===== src/rtl/mc6809_cpu.sv =====
// Reduced MC6809-compatible core: two-clock strobe bus (address phase, strobe phase), directed opcode subset.
// Define CPU_INDEXED_EN to add LDA/STA indexed on X (,X  ,X+  ,X++  ,-X  ,--X); otherwise A6/A7 are NOPs.
module mc6809_cpu #(
    parameter logic [15:0] RESET_VECTOR = 16'hFFFE
) (
    input  logic        cpu_clk,
    input  logic        cpu_reset,
    output logic        cpu_we_o,
    output logic        cpu_oe_o,
    output logic [15:0] cpu_addr_o,
    input  logic [7:0]  cpu_data_i,
    output logic [7:0]  cpu_data_o
);
    typedef enum logic [3:0] {RESET_HI, RESET_LO, FETCH, OPERAND_HI, OPERAND_LO,
                              EA_READ, RMW_WRITE, STORE_HI, STORE_LO, EXEC} state_t;
    localparam int CC_C = 0, CC_V = 1, CC_Z = 2, CC_N = 3;

    state_t      state, state_n;
    logic        ph, ph_n, second, second_n, adv, oe_n, we_n;
    logic [7:0]  op, op_n, a, a_n, b, b_n, tmp, tmp_n, cc, cc_n, dout_n;
    logic [15:0] pc, pc_n, x, x_n, ea, ea_n, addr_n, br;
`ifdef CPU_INDEXED_EN
    logic [1:0]  cnt, cnt_n;

    function automatic logic [1:0] idx_steps(input logic [7:0] pb);
        case (pb)
            8'h80, 8'h82: idx_steps = 2'd1;
            8'h81, 8'h83: idx_steps = 2'd2;
            default:      idx_steps = 2'd0;
        endcase
    endfunction

    function automatic state_t idx_access(input logic [7:0] o);
        idx_access = (o == 8'hA6) ? EA_READ : STORE_HI;
    endfunction
`endif

    function automatic logic [7:0] nz8(input logic [7:0] c, input logic [7:0] v);
        nz8 = c;
        nz8[CC_N] = v[7];
        nz8[CC_Z] = (v == 8'h00);
        nz8[CC_V] = 1'b0;
    endfunction

    function automatic logic [7:0] nz16(input logic [7:0] c, input logic [15:0] v);
        nz16 = c;
        nz16[CC_N] = v[15];
        nz16[CC_Z] = (v == 16'h0000);
        nz16[CC_V] = 1'b0;
    endfunction

    function automatic logic [7:0] inc_cc(input logic [7:0] c, input logic [7:0] v);
        inc_cc = nz8(c, v + 8'd1);
        inc_cc[CC_V] = (v == 8'h7F);
    endfunction

    function automatic logic [7:0] dec_cc(input logic [7:0] c, input logic [7:0] v);
        dec_cc = nz8(c, v - 8'd1);
        dec_cc[CC_V] = (v == 8'h80);
    endfunction

    always_comb begin
        state_n = state; ph_n = ph; second_n = second; op_n = op;
        a_n = a; b_n = b; x_n = x; pc_n = pc; ea_n = ea; tmp_n = tmp; cc_n = cc;
        addr_n = cpu_addr_o; dout_n = cpu_data_o; oe_n = 1'b0; we_n = 1'b0; adv = 1'b0;
`ifdef CPU_INDEXED_EN
        cnt_n = cnt;
`endif
        br = pc + 16'd1 + {{8{cpu_data_i[7]}}, cpu_data_i};
        if (state == EXEC || ph) begin
            adv = 1'b1;
        end else begin
            ph_n = 1'b1;
            oe_n = !(state inside {RMW_WRITE, STORE_HI, STORE_LO});
            we_n = !oe_n;
        end
        if (adv) begin
            ph_n = 1'b0;
            case (state)
                RESET_HI: begin tmp_n = cpu_data_i; state_n = RESET_LO; end
                RESET_LO: begin pc_n = {tmp, cpu_data_i}; state_n = FETCH; end
                FETCH: begin
                    op_n = cpu_data_i; pc_n = pc + 16'd1; second_n = 1'b0; state_n = FETCH;
                    case (cpu_data_i)
                        8'h86, 8'hC6, 8'h20, 8'h26, 8'h9E, 8'h97, 8'hD7, 8'h0F, 8'h0C, 8'h0A:
                            state_n = OPERAND_LO;
                        8'h8E, 8'hB6, 8'hF7, 8'hBF, 8'h7F, 8'h7C, 8'h7A:
                            state_n = OPERAND_HI;
                        8'h4C: begin a_n = a + 8'd1; cc_n = inc_cc(cc, a); end
                        8'h5C: begin b_n = b + 8'd1; cc_n = inc_cc(cc, b); end
`ifdef CPU_INDEXED_EN
                        8'hA6, 8'hA7: state_n = OPERAND_LO;
`endif
                        default: ;
                    endcase
                end
                OPERAND_HI: begin tmp_n = cpu_data_i; pc_n = pc + 16'd1; state_n = OPERAND_LO; end
                OPERAND_LO: begin
                    pc_n = pc + 16'd1; state_n = FETCH;
                    // direct page register is fixed at zero
                    ea_n = (op[7:4] inside {4'h0, 4'h9, 4'hD}) ? {8'h00, cpu_data_i} : {tmp, cpu_data_i};
                    case (op)
                        8'h86: begin a_n = cpu_data_i; cc_n = nz8(cc, cpu_data_i); end
                        8'hC6: begin b_n = cpu_data_i; cc_n = nz8(cc, cpu_data_i); end
                        8'h8E: begin x_n = {tmp, cpu_data_i}; cc_n = nz16(cc, {tmp, cpu_data_i}); end
                        8'h20: pc_n = br;
                        8'h26: if (!cc[CC_Z]) pc_n = br;
                        8'h9E, 8'hB6, 8'h0F, 8'h7F, 8'h0C, 8'h7C, 8'h0A, 8'h7A: state_n = EA_READ;
                        8'h97, 8'hD7, 8'hF7, 8'hBF: state_n = STORE_HI;
`ifdef CPU_INDEXED_EN
                        8'hA6, 8'hA7: begin
                            tmp_n = cpu_data_i; cnt_n = idx_steps(cpu_data_i); ea_n = x;
                            state_n = (cpu_data_i[1] && idx_steps(cpu_data_i) != 2'd0) ? EXEC : idx_access(op);
                        end
`endif
                        default: ;
                    endcase
                end
                EA_READ: begin
                    state_n = RMW_WRITE;
                    case (op)
                        8'hB6: begin a_n = cpu_data_i; cc_n = nz8(cc, cpu_data_i); state_n = FETCH; end
                        8'h9E: begin
                            if (!second) begin
                                tmp_n = cpu_data_i; ea_n = ea + 16'd1; second_n = 1'b1; state_n = EA_READ;
                            end else begin
                                x_n = {tmp, cpu_data_i}; cc_n = nz16(cc, {tmp, cpu_data_i}); state_n = FETCH;
                            end
                        end
                        8'h0F, 8'h7F: begin tmp_n = 8'h00; cc_n = (cc & 8'hF0) | 8'h04; end
                        8'h0C, 8'h7C: begin tmp_n = cpu_data_i + 8'd1; cc_n = inc_cc(cc, cpu_data_i); end
                        8'h0A, 8'h7A: begin tmp_n = cpu_data_i - 8'd1; cc_n = dec_cc(cc, cpu_data_i); end
`ifdef CPU_INDEXED_EN
                        8'hA6: begin
                            a_n = cpu_data_i; cc_n = nz8(cc, cpu_data_i);
                            state_n = (!tmp[1] && cnt != 2'd0) ? EXEC : FETCH;
                        end
`endif
                        default: state_n = FETCH;
                    endcase
                end
                RMW_WRITE: state_n = FETCH;
                STORE_HI: begin
                    if (op == 8'hBF) begin
                        ea_n = ea + 16'd1; cc_n = nz16(cc, x); state_n = STORE_LO;
                    end else begin
                        cc_n = nz8(cc, cpu_data_o); state_n = FETCH;
`ifdef CPU_INDEXED_EN
                        if (op == 8'hA7 && !tmp[1] && cnt != 2'd0) state_n = EXEC;
`endif
                    end
                end
                STORE_LO: state_n = FETCH;
                EXEC: begin
`ifdef CPU_INDEXED_EN
                    // one X adjust per clock; pre-decrement steps lead into the access
                    x_n = tmp[1] ? x - 16'd1 : x + 16'd1;
                    cnt_n = cnt - 2'd1; ea_n = x_n;
                    state_n = (cnt != 2'd1) ? EXEC : (tmp[1] ? idx_access(op) : FETCH);
`else
                    state_n = FETCH;
`endif
                end
                default: state_n = FETCH;
            endcase
            if (state_n != EXEC) begin
                case (state_n)
                    RESET_HI:                      addr_n = RESET_VECTOR;
                    RESET_LO:                      addr_n = RESET_VECTOR + 16'd1;
                    FETCH, OPERAND_HI, OPERAND_LO: addr_n = pc_n;
                    default:                       addr_n = ea_n;
                endcase
                case (state_n)
                    STORE_HI:  dout_n = (op_n == 8'hBF) ? x_n[15:8] : ((op_n == 8'hD7 || op_n == 8'hF7) ? b_n : a_n);
                    STORE_LO:  dout_n = x_n[7:0];
                    RMW_WRITE: dout_n = tmp_n;
                    default: ;
                endcase
            end
        end
    end

    always_ff @(posedge cpu_clk or posedge cpu_reset) begin
        if (cpu_reset) begin
            state <= RESET_HI; ph <= 1'b0; second <= 1'b0; op <= 8'h00;
            a <= 8'h00; b <= 8'h00; x <= 16'h0000; pc <= 16'h0000; ea <= 16'h0000;
            tmp <= 8'h00; cc <= 8'h50;
            cpu_oe_o <= 1'b0; cpu_we_o <= 1'b0; cpu_addr_o <= RESET_VECTOR; cpu_data_o <= 8'h00;
`ifdef CPU_INDEXED_EN
            cnt <= 2'd0;
`endif
        end else begin
            state <= state_n; ph <= ph_n; second <= second_n; op <= op_n;
            a <= a_n; b <= b_n; x <= x_n; pc <= pc_n; ea <= ea_n;
            tmp <= tmp_n; cc <= cc_n;
            cpu_oe_o <= oe_n; cpu_we_o <= we_n; cpu_addr_o <= addr_n; cpu_data_o <= dout_n;
`ifdef CPU_INDEXED_EN
            cnt <= cnt_n;
`endif
        end
    end
endmodule


===== config.mk =====
export PLATFORM = ihp-sg13g2
export DESIGN_NAME = mc6809_cpu
export DESIGN_NICKNAME = d
export VERILOG_FILES = /design/src/rtl/mc6809_cpu.sv
export SDC_FILE = /design/constraint.sdc
export NUM_CORES = 1
export LEC_CHECK = 0
export ABC_AREA = 1
export ABC_CLOCK_PERIOD_IN_PS = 2860
export BUFFER_PORTS_ARGS = -buffer_cell sg13g2_buf_4
export CORE_ASPECT_RATIO = 0.8
export CORE_UTILIZATION = 35
export CTS_CLUSTER_DIAMETER = 40
export CTS_CLUSTER_SIZE = 8
export DETAILED_ROUTE_END_ITERATION = 12
export GPL_ROUTABILITY_DRIVEN = 0
export MAX_ROUTING_LAYER = Metal4
export PLACE_DENSITY = 0.52
export SLEW_MARGIN = 20
export SYNTH_ARGS = -nofsm -noshare
export SYNTH_HDL_FRONTEND = slang
export SYNTH_SLANG_ARGS = --single-unit

===== constraint.sdc =====
create_clock -name cpu_clk -period 2.86 [get_ports cpu_clk]
set_input_delay 0.286 -clock cpu_clk [delete_from_list [all_inputs] [get_ports cpu_clk]]
set_output_delay 0.286 -clock cpu_clk [all_outputs]
set_load 0.01 [all_outputs]

=== After elaboration in Yosys (flattened, before gate mapping) ===
Cells that the tools add are included.

* Flip-flop bits (word level): 114
* Latch bits: 0
* Bits in writable memories: 0
* Bits in read-only memories: 0
* Input port bits: 10
* Logic and storage cells: 172
* Memories kept: 0

* Add/subtract/negate cells: 7
* $mul: 0
* Div/mod/pow operators: 0
* $lt $le $gt $ge: 0
* Equality and inequality tests: 67
* Shift-type cells: 0
* Muxes and demuxes: 48
* Bitwise gates (word level): 0
* Reductions and logical operators: 35

{| class="wikitable"
|+ Operators with widths
! operator !! number
|-
| $eq 8x8->1 const B || 22
|-
| $pmux 16 s3 || 3
|-
| $mux 16 || 8
|-
| $eq 8x7->1 const B || 10
|-
| $mux 8 || 10
|-
| $pmux 16 s2 || 2
|-
| $eq 8x4->1 const B || 6
|-
| $logic_not 8->1 || 6
|-
| $pmux 8 s3 || 2
|-
| $add 16x1->16 const B || 2
|-
| $eq 8x6->1 const B || 4
|-
| $logic_not 16->1 || 2
|-
| $pmux 8 s2 || 2
|-
| $pmux 8 s4 || 1
|-
| $pmux 3 s2 || 5
|-
| $eq 4x3->1 const B || 7
|-
| $add 8x1->8 const B || 3
|-
| $pmux 4 s6 || 1
|-
| $eq 4x4->1 const B || 5
|-
| $add 16x16->16 || 1
|-
| $eq 4x2->1 const B || 4
|-
| $pmux 3 s5 || 1
|-
| $logic_not 4->1 || 3
|-
| $pmux 3 s4 || 1
|-
| other kinds (25) || 46
|}

=== Longest topological paths before layout ===
Gate-level depths: netlist of the first run.

* Word-level depth: 9
* Gate-level depth with buffers: 25
* Gate-level depth less buffers: 25

=== Least setup slack after synthesis of the first run ===
OpenSTA, ideal clock, no wires.

* Path type: register to register
* Start point: reg pc[0]
* End point: reg pc[14]
* Setup time: 118 ps
* Data arrival time: 1981 ps
* Slack: 761 ps
* Stages on the path, launching flop included: 24
* Path buffers: 0
* Period minus slack after synthesis: 2099 ps
* Path through: dfrbpq_1 -> nand3_1 -> nor2_2 -> nand3_1 -> nor2_2 -> nand2_2 -> nor2_2 -> inv_2 -> nor2_2 -> inv_2 -> nor2_2 -> inv_2 -> nor2_2 -> inv_2 -> nor2_2 -> xnor2_1 -> xnor2_1 -> o21ai_1 -> nand2b_2 -> nand2_1 -> nand2_1 -> nand3_1 -> nand3_1 -> nor2b_2

* Word-level cells in the longest chain between the ends: 5

{| class="wikitable"
|+ Ends and longest elaborated chain
! item !! line !! RTL
|-
| start: declaration || 21 || <nowiki>logic [15:0] pc, pc_n, x, x_n, ea, ea_n, addr_n, br;</nowiki>
|-
| start signal: assignment || 194 || <nowiki>a <= a_n; b <= b_n; x <= x_n; pc <= pc_n; ea <= ea_n;</nowiki>
|-
| $add 16x1->16 (*) || n/a ||
|-
| $add 16x16->16 || 69 || <nowiki>br = pc + 16'd1 + {{8{cpu_data_i[7]}}, cpu_data_i};</nowiki>
|-
| $mux 16 || 107 || <nowiki>8'h26: if (!cc[CC_Z]) pc_n = br;</nowiki>
|-
| $pmux 16 s2 || 102 || <nowiki>case (op)</nowiki>
|-
| $pmux 16 s3 (*) || 79 || <nowiki>case (state)</nowiki>
|}

Mark *: on every way between the ends. The rest lies on a longest branch, timed or not.
A chain may end at the register's enable or synchronous reset.

=== Worst setup path after layout of the first run ===
* Start point: reg op[7]
* End point: reg cpu_addr_o[12]

* Word-level cells in the longest chain between the ends: 8

{| class="wikitable"
|+ Ends and longest elaborated chain
! item !! line !! RTL
|-
| start: declaration || 20 || <nowiki>logic [7:0] op, op_n, a, a_n, b, b_n, tmp, tmp_n, cc, cc_n, dout_n;</nowiki>
|-
| start signal: assignment || 193 || <nowiki>state <= state_n; ph <= ph_n; second <= second_n; op <= op_n;</nowiki>
|-
| $eq 8x8->1, or another cell as far along || 102, 121 ||
|-
| $reduce_or 8->1, or another cell as far along || 102 ||
|-
| $pmux 3 s2 (on tied branches) || 102, 121 ||
|-
| $pmux 4 s6 || 79 ||
|-
| $mux 4 || 77 || <nowiki>if (adv) begin</nowiki>
|-
| $eq 4x2->1 or $eq 4x3->1 (tied branches) || 167 || <nowiki>case (state_n)</nowiki>
|-
| $reduce_or 3->1 || 167 ||
|-
| $pmux 16 s3 || 167 ||
|-
| end signal: assignment || 196 || <nowiki>cpu_oe_o <= oe_n; cpu_we_o <= we_n; cpu_addr_o <= addr_n; cpu_data_o <= dout_n;</nowiki>
|-
| end: declaration || 10 || <nowiki>output logic [15:0] cpu_addr_o,</nowiki>
|}

Parallel ways exist; a longest one is shown, timed or not. The select of a mux whose other input is x is not followed.

==> results of run 1 <==
-- worst min-delay path, cell delays in order --
cell,delay (ns)
buf_4,0.07
inv_1,0.07
nor2_1,0.08
nand2_1,0.05
o21ai_1,0.05
-- metal layers --
metal	part of all wire	routed length, µm
Metal2	0.43	17930
Metal3	0.54	22240
Metal4	0.026	1067
Metal5	0	0
-- registers in the layout (all words and copies together), names as in the netlist, 4 cells and up --
signal	cells
cpu_addr_o	16
ea	16
pc	16
x	16
a	8
b	8
cpu_data_o	8
op	8
tmp	8
state	4
-- power by group through the flow --
| stage | clock network [mW] | logic, mW | registers [mW] |
|---|---|---|---|
| 6_report | 2.38 | 3.28 | 3.39 |
| 5_1_grt | 2.49 | 3.70 | 3.44 |
| 4_1_cts | 2.40 | 3.26 | 3.39 |
| 3_5_place_dp | 0 | 3.25 | 3.40 |
| 3_3_place_gp | 0 | 3.25 | 3.40 |
| 2_1_floorplan | 0 | 2.36 | 3.22 |
-- metrics by stage --
step | std cells | util | setup slack, ns
4_1_cts | 1430 | 0.4083 | 0.2735
3_5_place_dp | 1366 | 0.3719 | 0.2846
3_3_place_gp | 1366 | 0.3719 | 0.2793
5_1_grt | 1430 | 0.4084 | 0.02650
2_1_floorplan | 1294 | - | 0.4275
6_report | 1430 | 0.4084 | 0.2542
-- layout make-up --
cell class	count	area [µm²]	share of cell area
clock inverter	15	81.65	0.004598
inverter	186	1036	0.05835
timing repair buffer	140	1288	0.07255
sequential	113	5536	0.3118
multi-input combinational	927	8310	0.4680
clock buffer	49	1504	0.08471
-- worst paths after layout --
check / to / slack (ns) / from / depth (start not counted)
max: cpu_addr_o[12] / 0.25 / op[7] / 20
min: op[3] / 0.29 / cpu_data_i[3] / 5
max reg2reg: cpu_addr_o[12] / 0.25 / op[7] / 20
min reg2reg: cpu_addr_o[8] / 0.30 / cpu_addr_o[8] / 2
max in group asynchronous: b[7] / 1.83 / cpu_reset / 5
min in group asynchronous: x[5] / 0.38 / cpu_reset / 3
-- cell families after synthesis --
kind of cell	after synthesis	synth area share
simple gates	587	0.3055
compound gates	303	0.1938
flops	113	0.3567
buf+inv	254	0.1083
mux	5	0.005845
xor+xnor	32	0.02993
-- layout by cell type (no fill, tap or decap), types with 3 or more instances in the layout --
master,n
xnor2_1,30
a21oi_1,81
o21ai_1,142
nand2_2,5
nand2_1,233
a221oi_1,24
inv_2,7
nor2_1,168
nand4_1,10
buf_1,103
nand3b_1,3
nor4_1,20
and3_1,3
a22oi_1,42
and2_1,8
nand2b_1,13
nor3_1,20
inv_1,192
buf_16,16
buf_8,34
buf_4,35
a21o_1,12
nor2b_1,14
nand3_1,73
nor2_2,11
dfrbpq_1,113
mux2_1,5
==> metrics.cfg, run 1 <==
[outcome]
status = finished, violations left
violations = max-fanout violations

[detailed_routing]
viasPerCell = 6.255
postRouteWirelength_um = 41240
wl_per_cell_um = 28.84
firstDrtPassIters = 4
drc = 0
drtIter0Drc = 424
ant_nets = 0
dr_total_vias = 8945

[power]
p_comb_frac = 0.362
vdd.ir_drop.worst_mv = 7.279
pwr-share-clk = 0.263
swShare = 0.3496
power.density_mw_per_mm2 = 509.7
leakagePower_nw = 1682
internal_power_mw = 5.884
seqPwrFrac = 0.374
p_total_mw = 9.049
p_sw_mw = 3.164

[clocking]
clock_sinks = 113
cts_tree = done
ctsResizeCount = 0
cts_max_level = 5
worstSkewPairLatency_ns = 0.38
path_clk_slew_ns = 0.02
cts-buffers-inserted = 49
cts_setup_buffers = 0
root_buffer = buf_8
holdBufCountCts = 0
clockBufferDepth = 3

[sta]
slew_headroom = 0.8012
tns_ns = 0
hold_violations = 0
clock_skew_ns = 0.02134
setup_viol = 0
finalCritPeriodShare = 0.9111
max_freq_ghz = 0.3838
maxSlewViolCount = 0
holdWs_ns = 0.2857
worstMarginPinSlew_ns = 0.4985
layout_min_cycle_time_ns = 2.606
rsz0062_at_grt = no
drv_fanout = 1

[yosys]
synth.area.top_cells = dfrbpq_1 (36%), nand2_1 (11%), o21ai_1 (8.3%)
yosys_warnings = 1
synth-main-ff-cell = dfrbpq_1
synth_cell_types = 36
synth_most_common_cell = nand2_1
synthesis.area_mm2 = 0.01552
synth_commonest_cells = nand2_1 (233), inv_1 (177), nor2_1 (169)
syn_inst = 1294
synth_top_cell_by_area = dfrbpq_1
seq_area_frac_synth = 0.3567
syn_avg_cell_area_um2 = 12.00
syn_nets = 1304
synth-seq-cells = 113
yosys.area.top_type_share = 0.3567

[global_routing]
use_metal2 = 0.1800
grt_remaining_overflow = 0
busiest_layer = Metal2
antenna_found_initial = 0
grt_pass1_wl_um = 62780
grt_pass1_vias = 9442
gr-usage-metal3 = 0.1776
grt_max_degree = 17
grt_usage = 0.1239
use_metal4 = 0.0007718

[place]
dp.final_hpwl_um = 31930
dpl_cell_area_mm2 = 0.01617
port_buffers = 35

[floorplanning]
num_rows = 49
core_area_mm2 = 0.04347
start_util = 0.3570
dieArea_mm2 = 0.06041
num_tap_cells = 0
fp.dieH_um = 223.4
dieWidth_um = 270.5
ios = 36

[setup_path]
critPathBufInv = 4
crit_required_ns = 3.10
end_kind = register
max_stage_delay_ns = 0.22
path_cells = inv_1 -> nand3_1 -> o21ai_1 -> nand2_1 -> inv_2 -> nor2_1 -> nand2_1 -> nor2_1 -> inv_1 -> nor2_1 -> a21oi_2 -> nor2_1 -> nand3_1 -> o21ai_1 -> nor2_2 -> nor2_2 -> inv_4 -> nor2_1 -> nor2_1 -> a22oi_1
cpMostUsedCell = nor2_1
crit_fanout = 8
arrival_ns = 2.85
critical-path-top-delay-family = simple AND/OR/NAND/NOR gates
cp-start-kind = register
crit_type = register to register
slowest_stage = dfrbpq_1

[finish]
fin_area_mm2 = 0.01776
synthToLayoutAreaGrowth_pct = 14.39
fillers = 2839
nNetsFinal = 1427
drive_gt1_frac = 0.08252
n_antenna_cell = 0

[hold_path]
min_path_type = primary input to register

[job]
cap_violations = 0

Note: power is estimated with default switching activity, not from simulation.
==> run 2, diff against run 1 <==
Settings changed: ABC_AREA 1 to default.
==> run 2 against run 1 <==
- the flow still finishes with violations (max-fanout violations)
- global-route usage up 0.59 points
- die area up 9.9%
- utilization is 2.1 points lower
- highest routed layer unchanged
==> metrics.cfg, run 2 <==
[outcome]
status = finished, violations left
violations = max-fanout violations

[place]
dpl.cell_count = 1294  ; -5.3%
dpl_cell_area_mm2 = 0.01733  ; +7.2%
post-place-ws_ns = 0.4058  ; +0.1212 ns
port_buffers = 35  ; unchanged
dp.final_hpwl_um = 36580  ; +15%

[job]
cap_violations = 0  ; unchanged

[clocking]
root_buffer = buf_8
ctsResizeCount = 0  ; unchanged
holdBufCountCts = 0  ; unchanged
worstSkewPairLatency_ns = 0.37  ; about the same
cts_tree = done
path_clk_slew_ns = 0.03  ; about the same
cts-buffers-inserted = 49  ; unchanged
clock_sinks = 113  ; unchanged
cts_setup_buffers = 0  ; unchanged
cts_max_level = 5  ; unchanged
clockBufferDepth = 3  ; unchanged

[hold_path]
min-delay-start = cpu_data_i[7]
min_path_type = primary input to register
holdPathEnd = op[7]
whs_path_depth = 2  ; -3

[setup_path]
r2r_start = pc[0]
path_cells = buf_1 -> nand4_1 -> nor2_2 -> xnor2_1 -> and3_1 -> a22oi_1 -> a221oi_1 -> xnor2_1 -> a21oi_1 -> a21oi_1
reg2reg_slack_ns = 0.27  ; +0.02 ns
slowest_stage = nand4_1
crit_type = register to register
arrival_ns = 2.83  ; -0.02 ns
end_kind = register
r2r_end = pc[10]
cp-start-kind = register
crit_fanout = 8  ; unchanged
crit_required_ns = 3.11  ; about the same
max_stage_delay_ns = 0.39  ; +0.17 ns
r2r_cells = 10  ; -50%

[yosys]
yosys.area.top_type_share = 0.3196  ; -0.03710
synth-seq-cells = 113  ; unchanged
syn_nets = 1289  ; -1.2%
synthesis.area_mm2 = 0.01732  ; +12%
synth.area.top_cells = dfrbpq_1 (32%), mux2_1 (6.5%), a21oi_1 (6.4%)
seq_area_frac_synth = 0.3196  ; -0.03710
syn_avg_cell_area_um2 = 13.54  ; +13%
synth_commonest_cells = a21oi_1 (123), dfrbpq_1 (113), nor2_1 (112)
synth_most_common_cell = a21oi_1
synth_top_cell_by_area = dfrbpq_1
synth-main-ff-cell = dfrbpq_1
yosys_warnings = 1  ; unchanged
syn_inst = 1279  ; -1.2%
synth_cell_types = 35  ; -2.8%

[sta]
max_freq_ghz = 0.3866  ; +0.74%
worstMarginPinSlew_ns = 0.5639  ; +0.06541 ns
finalCritPeriodShare = 0.9044  ; -0.006718
setup_ws_ns = 0.2734  ; +0.01921 ns
holdWs_ns = 0.1292  ; -0.1564 ns
layout_min_cycle_time_ns = 2.587  ; -0.01921 ns
setup_viol = 0  ; unchanged
rsz0062_at_grt = no
hold_violations = 0  ; unchanged
drv_fanout = 1  ; unchanged
clock_skew_ns = 0.007131  ; -0.01421 ns
tns_ns = 0  ; unchanged
slew_headroom = 0.7751  ; -0.02608
maxSlewViolCount = 0  ; unchanged

[detailed_routing]
dr_total_vias = 9769  ; +9.2%
drc = 0  ; unchanged
viasPerCell = 7.194  ; +15%
wl_per_cell_um = 35.07  ; +22%
postRouteWirelength_um = 47630  ; +15%
drtIter0Drc = 655  ; +54%
ant_nets = 0  ; unchanged
firstDrtPassIters = 4  ; unchanged

[finish]
final_common_cell = buf_1
synthToLayoutAreaGrowth_pct = 9.217
layout.cells.non_filler = 1358  ; -5.0%
n_antenna_cell = 0  ; unchanged
nNetsFinal = 1355  ; -5.0%
final_util = 0.3879  ; -0.02053
drive_gt1_frac = 0.07364  ; -0.008880
final_cell_mix = buf_1 (125), a21oi_1 (123), dfrbpq_1 (113)
fin_area_mm2 = 0.01892  ; +6.6%

[power]
power.density_mw_per_mm2 = 481.7  ; -5.5%
vdd.ir_drop.worst_mv = 12.99  ; +78%
leakagePower_nw = 1956  ; +16%
p_total_mw = 9.115  ; +0.72%

[global_routing]
gr-usage-metal3 = 0.1860  ; +0.008390
use_metal4 = 0  ; -0.0007718
grt_usage = 0.1298  ; +0.005886
grt_pass1_wl_um = 71810  ; +14%
busiest_layer = Metal2
grt_max_degree = 17  ; unchanged
antenna_found_initial = 0  ; unchanged
use_metal2 = 0.1875  ; +0.007484
grt_remaining_overflow = 0  ; unchanged
grt_pass1_vias = 10040  ; +6.3%

[floorplanning]
num_tap_cells = 0  ; unchanged
dieArea_mm2 = 0.06639  ; +9.9%
dieWidth_um = 283.7  ; +4.9%
num_rows = 52  ; +6.1%
core_area_mm2 = 0.04878  ; +12%
fp.dieH_um = 234.0  ; +4.8%
ios = 36  ; unchanged
start_util = 0.3552  ; -0.001883

## run 2: cell types whose count changed after synthesis, moves of 37 or more
cell / before / now
a21oi_1: 81 / 123
a221oi_1: 24 / 61
inv_1: 177 / 72
mux2_1: 5 / 62
nand2_1: 233 / 79
nor2_1: 169 / 112
o21ai_1: 142 / 105
## run 2: cell type report
type                    count  area (µm²)
clock inverters            15       81.65
flip-flops and latches    113        5536
fillers                  3147       29860
inverters                  72       391.9
clock buffers              49        1504
multi-input cells         945        9950
repair buffers            164        1457
## run 2: cell families after synthesis
group | Yosys count | synth area share
compound gates | 368 | 0.2244
buf+inv | 221 | 0.1061
xor+xnor | 38 | 0.03184
simple gates | 476 | 0.2510
flops | 113 | 0.3196
mux | 63 | 0.06714
## run 2: routing by layer
metal	vias up	wire [µm]
Metal3	271	26230
Metal1	4775	-
Metal4	0	1446
Metal5	-	0
Metal2	4723	19960
## run 2: power by group
part           switching, mW  internal (mW)
Combinational           2.05           1.32
Clock                  0.729           1.67
Sequential             0.425           2.92
Total                   3.20           5.91
## run 2: worst max path at each step
stage	endpoint	slack [ns]	from
5_1_grt	pc[10]	0.18	pc[0]
6_report	pc[10]	0.27	pc[0]
3_3_place_gp	pc[10]	0.41	pc[0]
4_1_cts	pc[10]	0.39	pc[0]
3_5_place_dp	pc[10]	0.41	pc[0]
2_1_floorplan	a[0]	0.43	cpu_reset
## run 2: worst max-delay path: cells and delay by family (launching register included)
family	cells	cell delay (ns)
buffers and inverters	1	0.20
AND/OR/NAND/NOR	3	0.82
flip-flops	1	0.25
XOR/XNOR	2	0.50
AO/OA/AOI/OAI	4	0.69
==> run 3, diff against run 2 <==
--- a/config.mk
+++ b/config.mk
@@ -8,5 +8,4 @@
 export ABC_CLOCK_PERIOD_IN_PS = 2860
 export BUFFER_PORTS_ARGS = -buffer_cell sg13g2_buf_4
-export CORE_ASPECT_RATIO = 0.8
 export CORE_UTILIZATION = 35
 export CTS_CLUSTER_DIAMETER = 40
==> constraint.sdc (replaced) <==
create_clock -name cpu_clk -period 2.86 [get_ports cpu_clk]
set_input_delay 0.715 -clock cpu_clk [delete_from_list [all_inputs] [get_ports cpu_clk]]
set_output_delay 0.715 -clock cpu_clk [all_outputs]
set_load 0.01 [all_outputs]
==> run 3 against run 2 <==
- die area is 0.15% lower
- design area up 0.58%
- sequential cell count unchanged
- sequential share of layout area decreased by 0.17 points
- combinational power shrank 2%
- non-clock buffer count is 16 higher
- largest power group is now sequential cells
- critical path depth unchanged
- cell count rose by 1.2%
- the flow still finishes with violations (max-fanout violations)
- clock power hardly changed
- fmax grew 8.6%
- worst hold slack improved by 0.17 ns
==> metrics.cfg, run 3 (same netlist as run 2, synthesis figures left out) <==
[finish]
fillers = 3149  ; +0.064%
nNetsFinal = 1371  ; +1.2%
synthToLayoutAreaGrowth_pct = 9.855
layout.cells.non_filler = 1374  ; +1.2%
multiInputGateArea_mm2 = 0.009950  ; unchanged
n_antenna_cell = 0  ; unchanged
final_cell_mix = buf_1 (142), a21oi_1 (123), dfrbpq_1 (113)
drive_gt1_frac = 0.07278  ; -0.0008575
final_common_cell = buf_1
ff_latch_area_mm2 = 0.005536  ; unchanged
final_util = 0.3914  ; +0.003550

[sta]
max_freq_ghz = 0.4198  ; +8.6%
layout_min_cycle_time_ns = 2.382  ; -0.2045 ns
maxSlewViolCount = 0  ; unchanged
tns_ns = 0  ; unchanged
rsz0062_at_grt = no
setup_viol = 0  ; unchanged
clock_skew_ns = 0.02841  ; +0.02128 ns
slew_headroom = 0.8083  ; +0.03319
hold_violations = 0  ; unchanged
holdWs_ns = 0.3008  ; +0.1715 ns
finalCritPeriodShare = 0.8329  ; -0.07149
worstMarginPinSlew_ns = 0.4807  ; -0.08322 ns
drv_fanout = 1  ; unchanged

[place]
dpl.cell_count = 1310  ; +1.2%
port_buffers = 35  ; unchanged
dp.final_hpwl_um = 35790  ; -2.2%

[global_routing]
grt_max_degree = 17  ; unchanged
grt_remaining_overflow = 0  ; unchanged
gr-usage-metal3 = 0.1692  ; -0.01678
busiest_layer = Metal2
use_metal4 = 0.0003918  ; +0.0003918
grt_pass1_vias = 9783  ; -2.6%
antenna_found_initial = 0  ; unchanged
grt_usage = 0.1264  ; -0.003414
use_metal2 = 0.1983  ; +0.01077
grt_pass1_wl_um = 69580  ; -3.1%

[hold_path]
min_path_type = register to register

[clocking]
cts_setup_buffers = 0  ; unchanged
cts_tree = done
cts_max_level = 5  ; unchanged
worstSkewPairLatency_ns = 0.38  ; about the same
root_buffer = buf_8
ctsResizeCount = 0  ; unchanged
cts-buffers-inserted = 49  ; unchanged
path_clk_slew_ns = 0.02  ; about the same
clockBufferDepth = 3  ; unchanged
holdBufCountCts = 0  ; unchanged
clock_sinks = 113  ; unchanged

[detailed_routing]
viasPerCell = 7.051  ; -2.0%
postRouteWirelength_um = 45930  ; -3.6%
dr_total_vias = 9688  ; -0.83%
ant_nets = 0  ; unchanged
wl_per_cell_um = 33.43  ; -4.7%
drc = 0  ; unchanged
drtIter0Drc = 633  ; -3.4%
firstDrtPassIters = 5  ; +1

[outcome]
status = finished, violations left
violations = max-fanout violations

[floorplanning]
fp.dieH_um = 257.5  ; +10%
core_area_mm2 = 0.04862  ; -0.33%
ios = 36  ; unchanged
dieArea_mm2 = 0.06630  ; -0.15%
dieWidth_um = 257.5  ; -9.3%
num_tap_cells = 0  ; unchanged
start_util = 0.3563  ; +0.001166
num_rows = 58  ; +12%

[setup_path]
crit_fanout = 8  ; unchanged
crit_required_ns = 3.10  ; about the same
crit_type = register to register
end_kind = register
arrival_ns = 2.63  ; -0.20 ns
cp-start-kind = register

[power]
vdd.ir_drop.worst_mv = 6.729  ; -48%
power.density_mw_per_mm2 = 475.2  ; -1.4%
leakagePower_nw = 1936  ; -1.1%

[job]
cap_violations = 0  ; unchanged

[run 3: changes by cell type in the layout (fill, tap and decap cells not counted)]
cell   change
buf_1     +17
buf_4      -1
inv_1      -1
inv_2      +1
[run 3: worst paths after layout]
| kind | cells after the start | start | slack, ns | end |
|---|---|---|---|---|
| max | 10 | op[0] | 0.48 | cpu_addr_o[7] |
| min | 2 | cpu_addr_o[1] | 0.30 | cpu_addr_o[1] |
| max in group asynchronous | 5 | cpu_reset | 1.57 | state[3] |
| min reg2reg | 2 | cpu_addr_o[1] | 0.30 | cpu_addr_o[1] |
| max reg2reg | 10 | op[0] | 0.48 | cpu_addr_o[7] |
| min in group asynchronous | 3 | cpu_reset | 0.77 | pc[4] |
[run 3: final cells by class]
type,instances,area share
Sequential cell,113,0.2909
Clock buffer,49,0.07904
Inverter,72,0.02069
Clock inverter,15,0.004290
Multi-Input combinational cell,945,0.5228
Timing Repair Buffer,180,0.08228
[run 3: critical path: stages, from the launching register on]
cell and delay (ns):
dfrbpq_1 0.27, nand3_1 0.19, nor4_2 0.32, and4_1 0.33
a21oi_1 0.16, buf_1 0.21, a21o_1 0.15, a221oi_1 0.30
nand3_1 0.16, o21ai_1 0.06, mux2_1 0.12
[run 3: metal layers]
metal   vias up  routed length (µm)
Metal1     4815                   -
Metal2     4617               20770
Metal3      256               23600
Metal5        -                   0
Metal4        0                1561
[run 3: power breakdown]
group / internal, mW / total (mW) / switching, mW
registers: 2.92 / 3.36 / 0.438
logic: 1.32 / 3.29 / 1.97
clock network: 1.67 / 2.39 / 0.718
total: 5.92 / 9.04 / 3.13
[run 3: stage by stage]
step | total power, mW | cell area, µm² | setup slack (ns)
3_3_place_gp | 6.624 | 17450 | 0.2193
4_1_cts | 9.022 | 19030 | 0.4901
3_5_place_dp | 6.615 | 17450 | 0.2585
5_1_grt | 9.556 | 19030 | 0.2900
6_report | 9.043 | 19030 | 0.4779
2_1_floorplan | 5.636 | 17330 | 0.5601
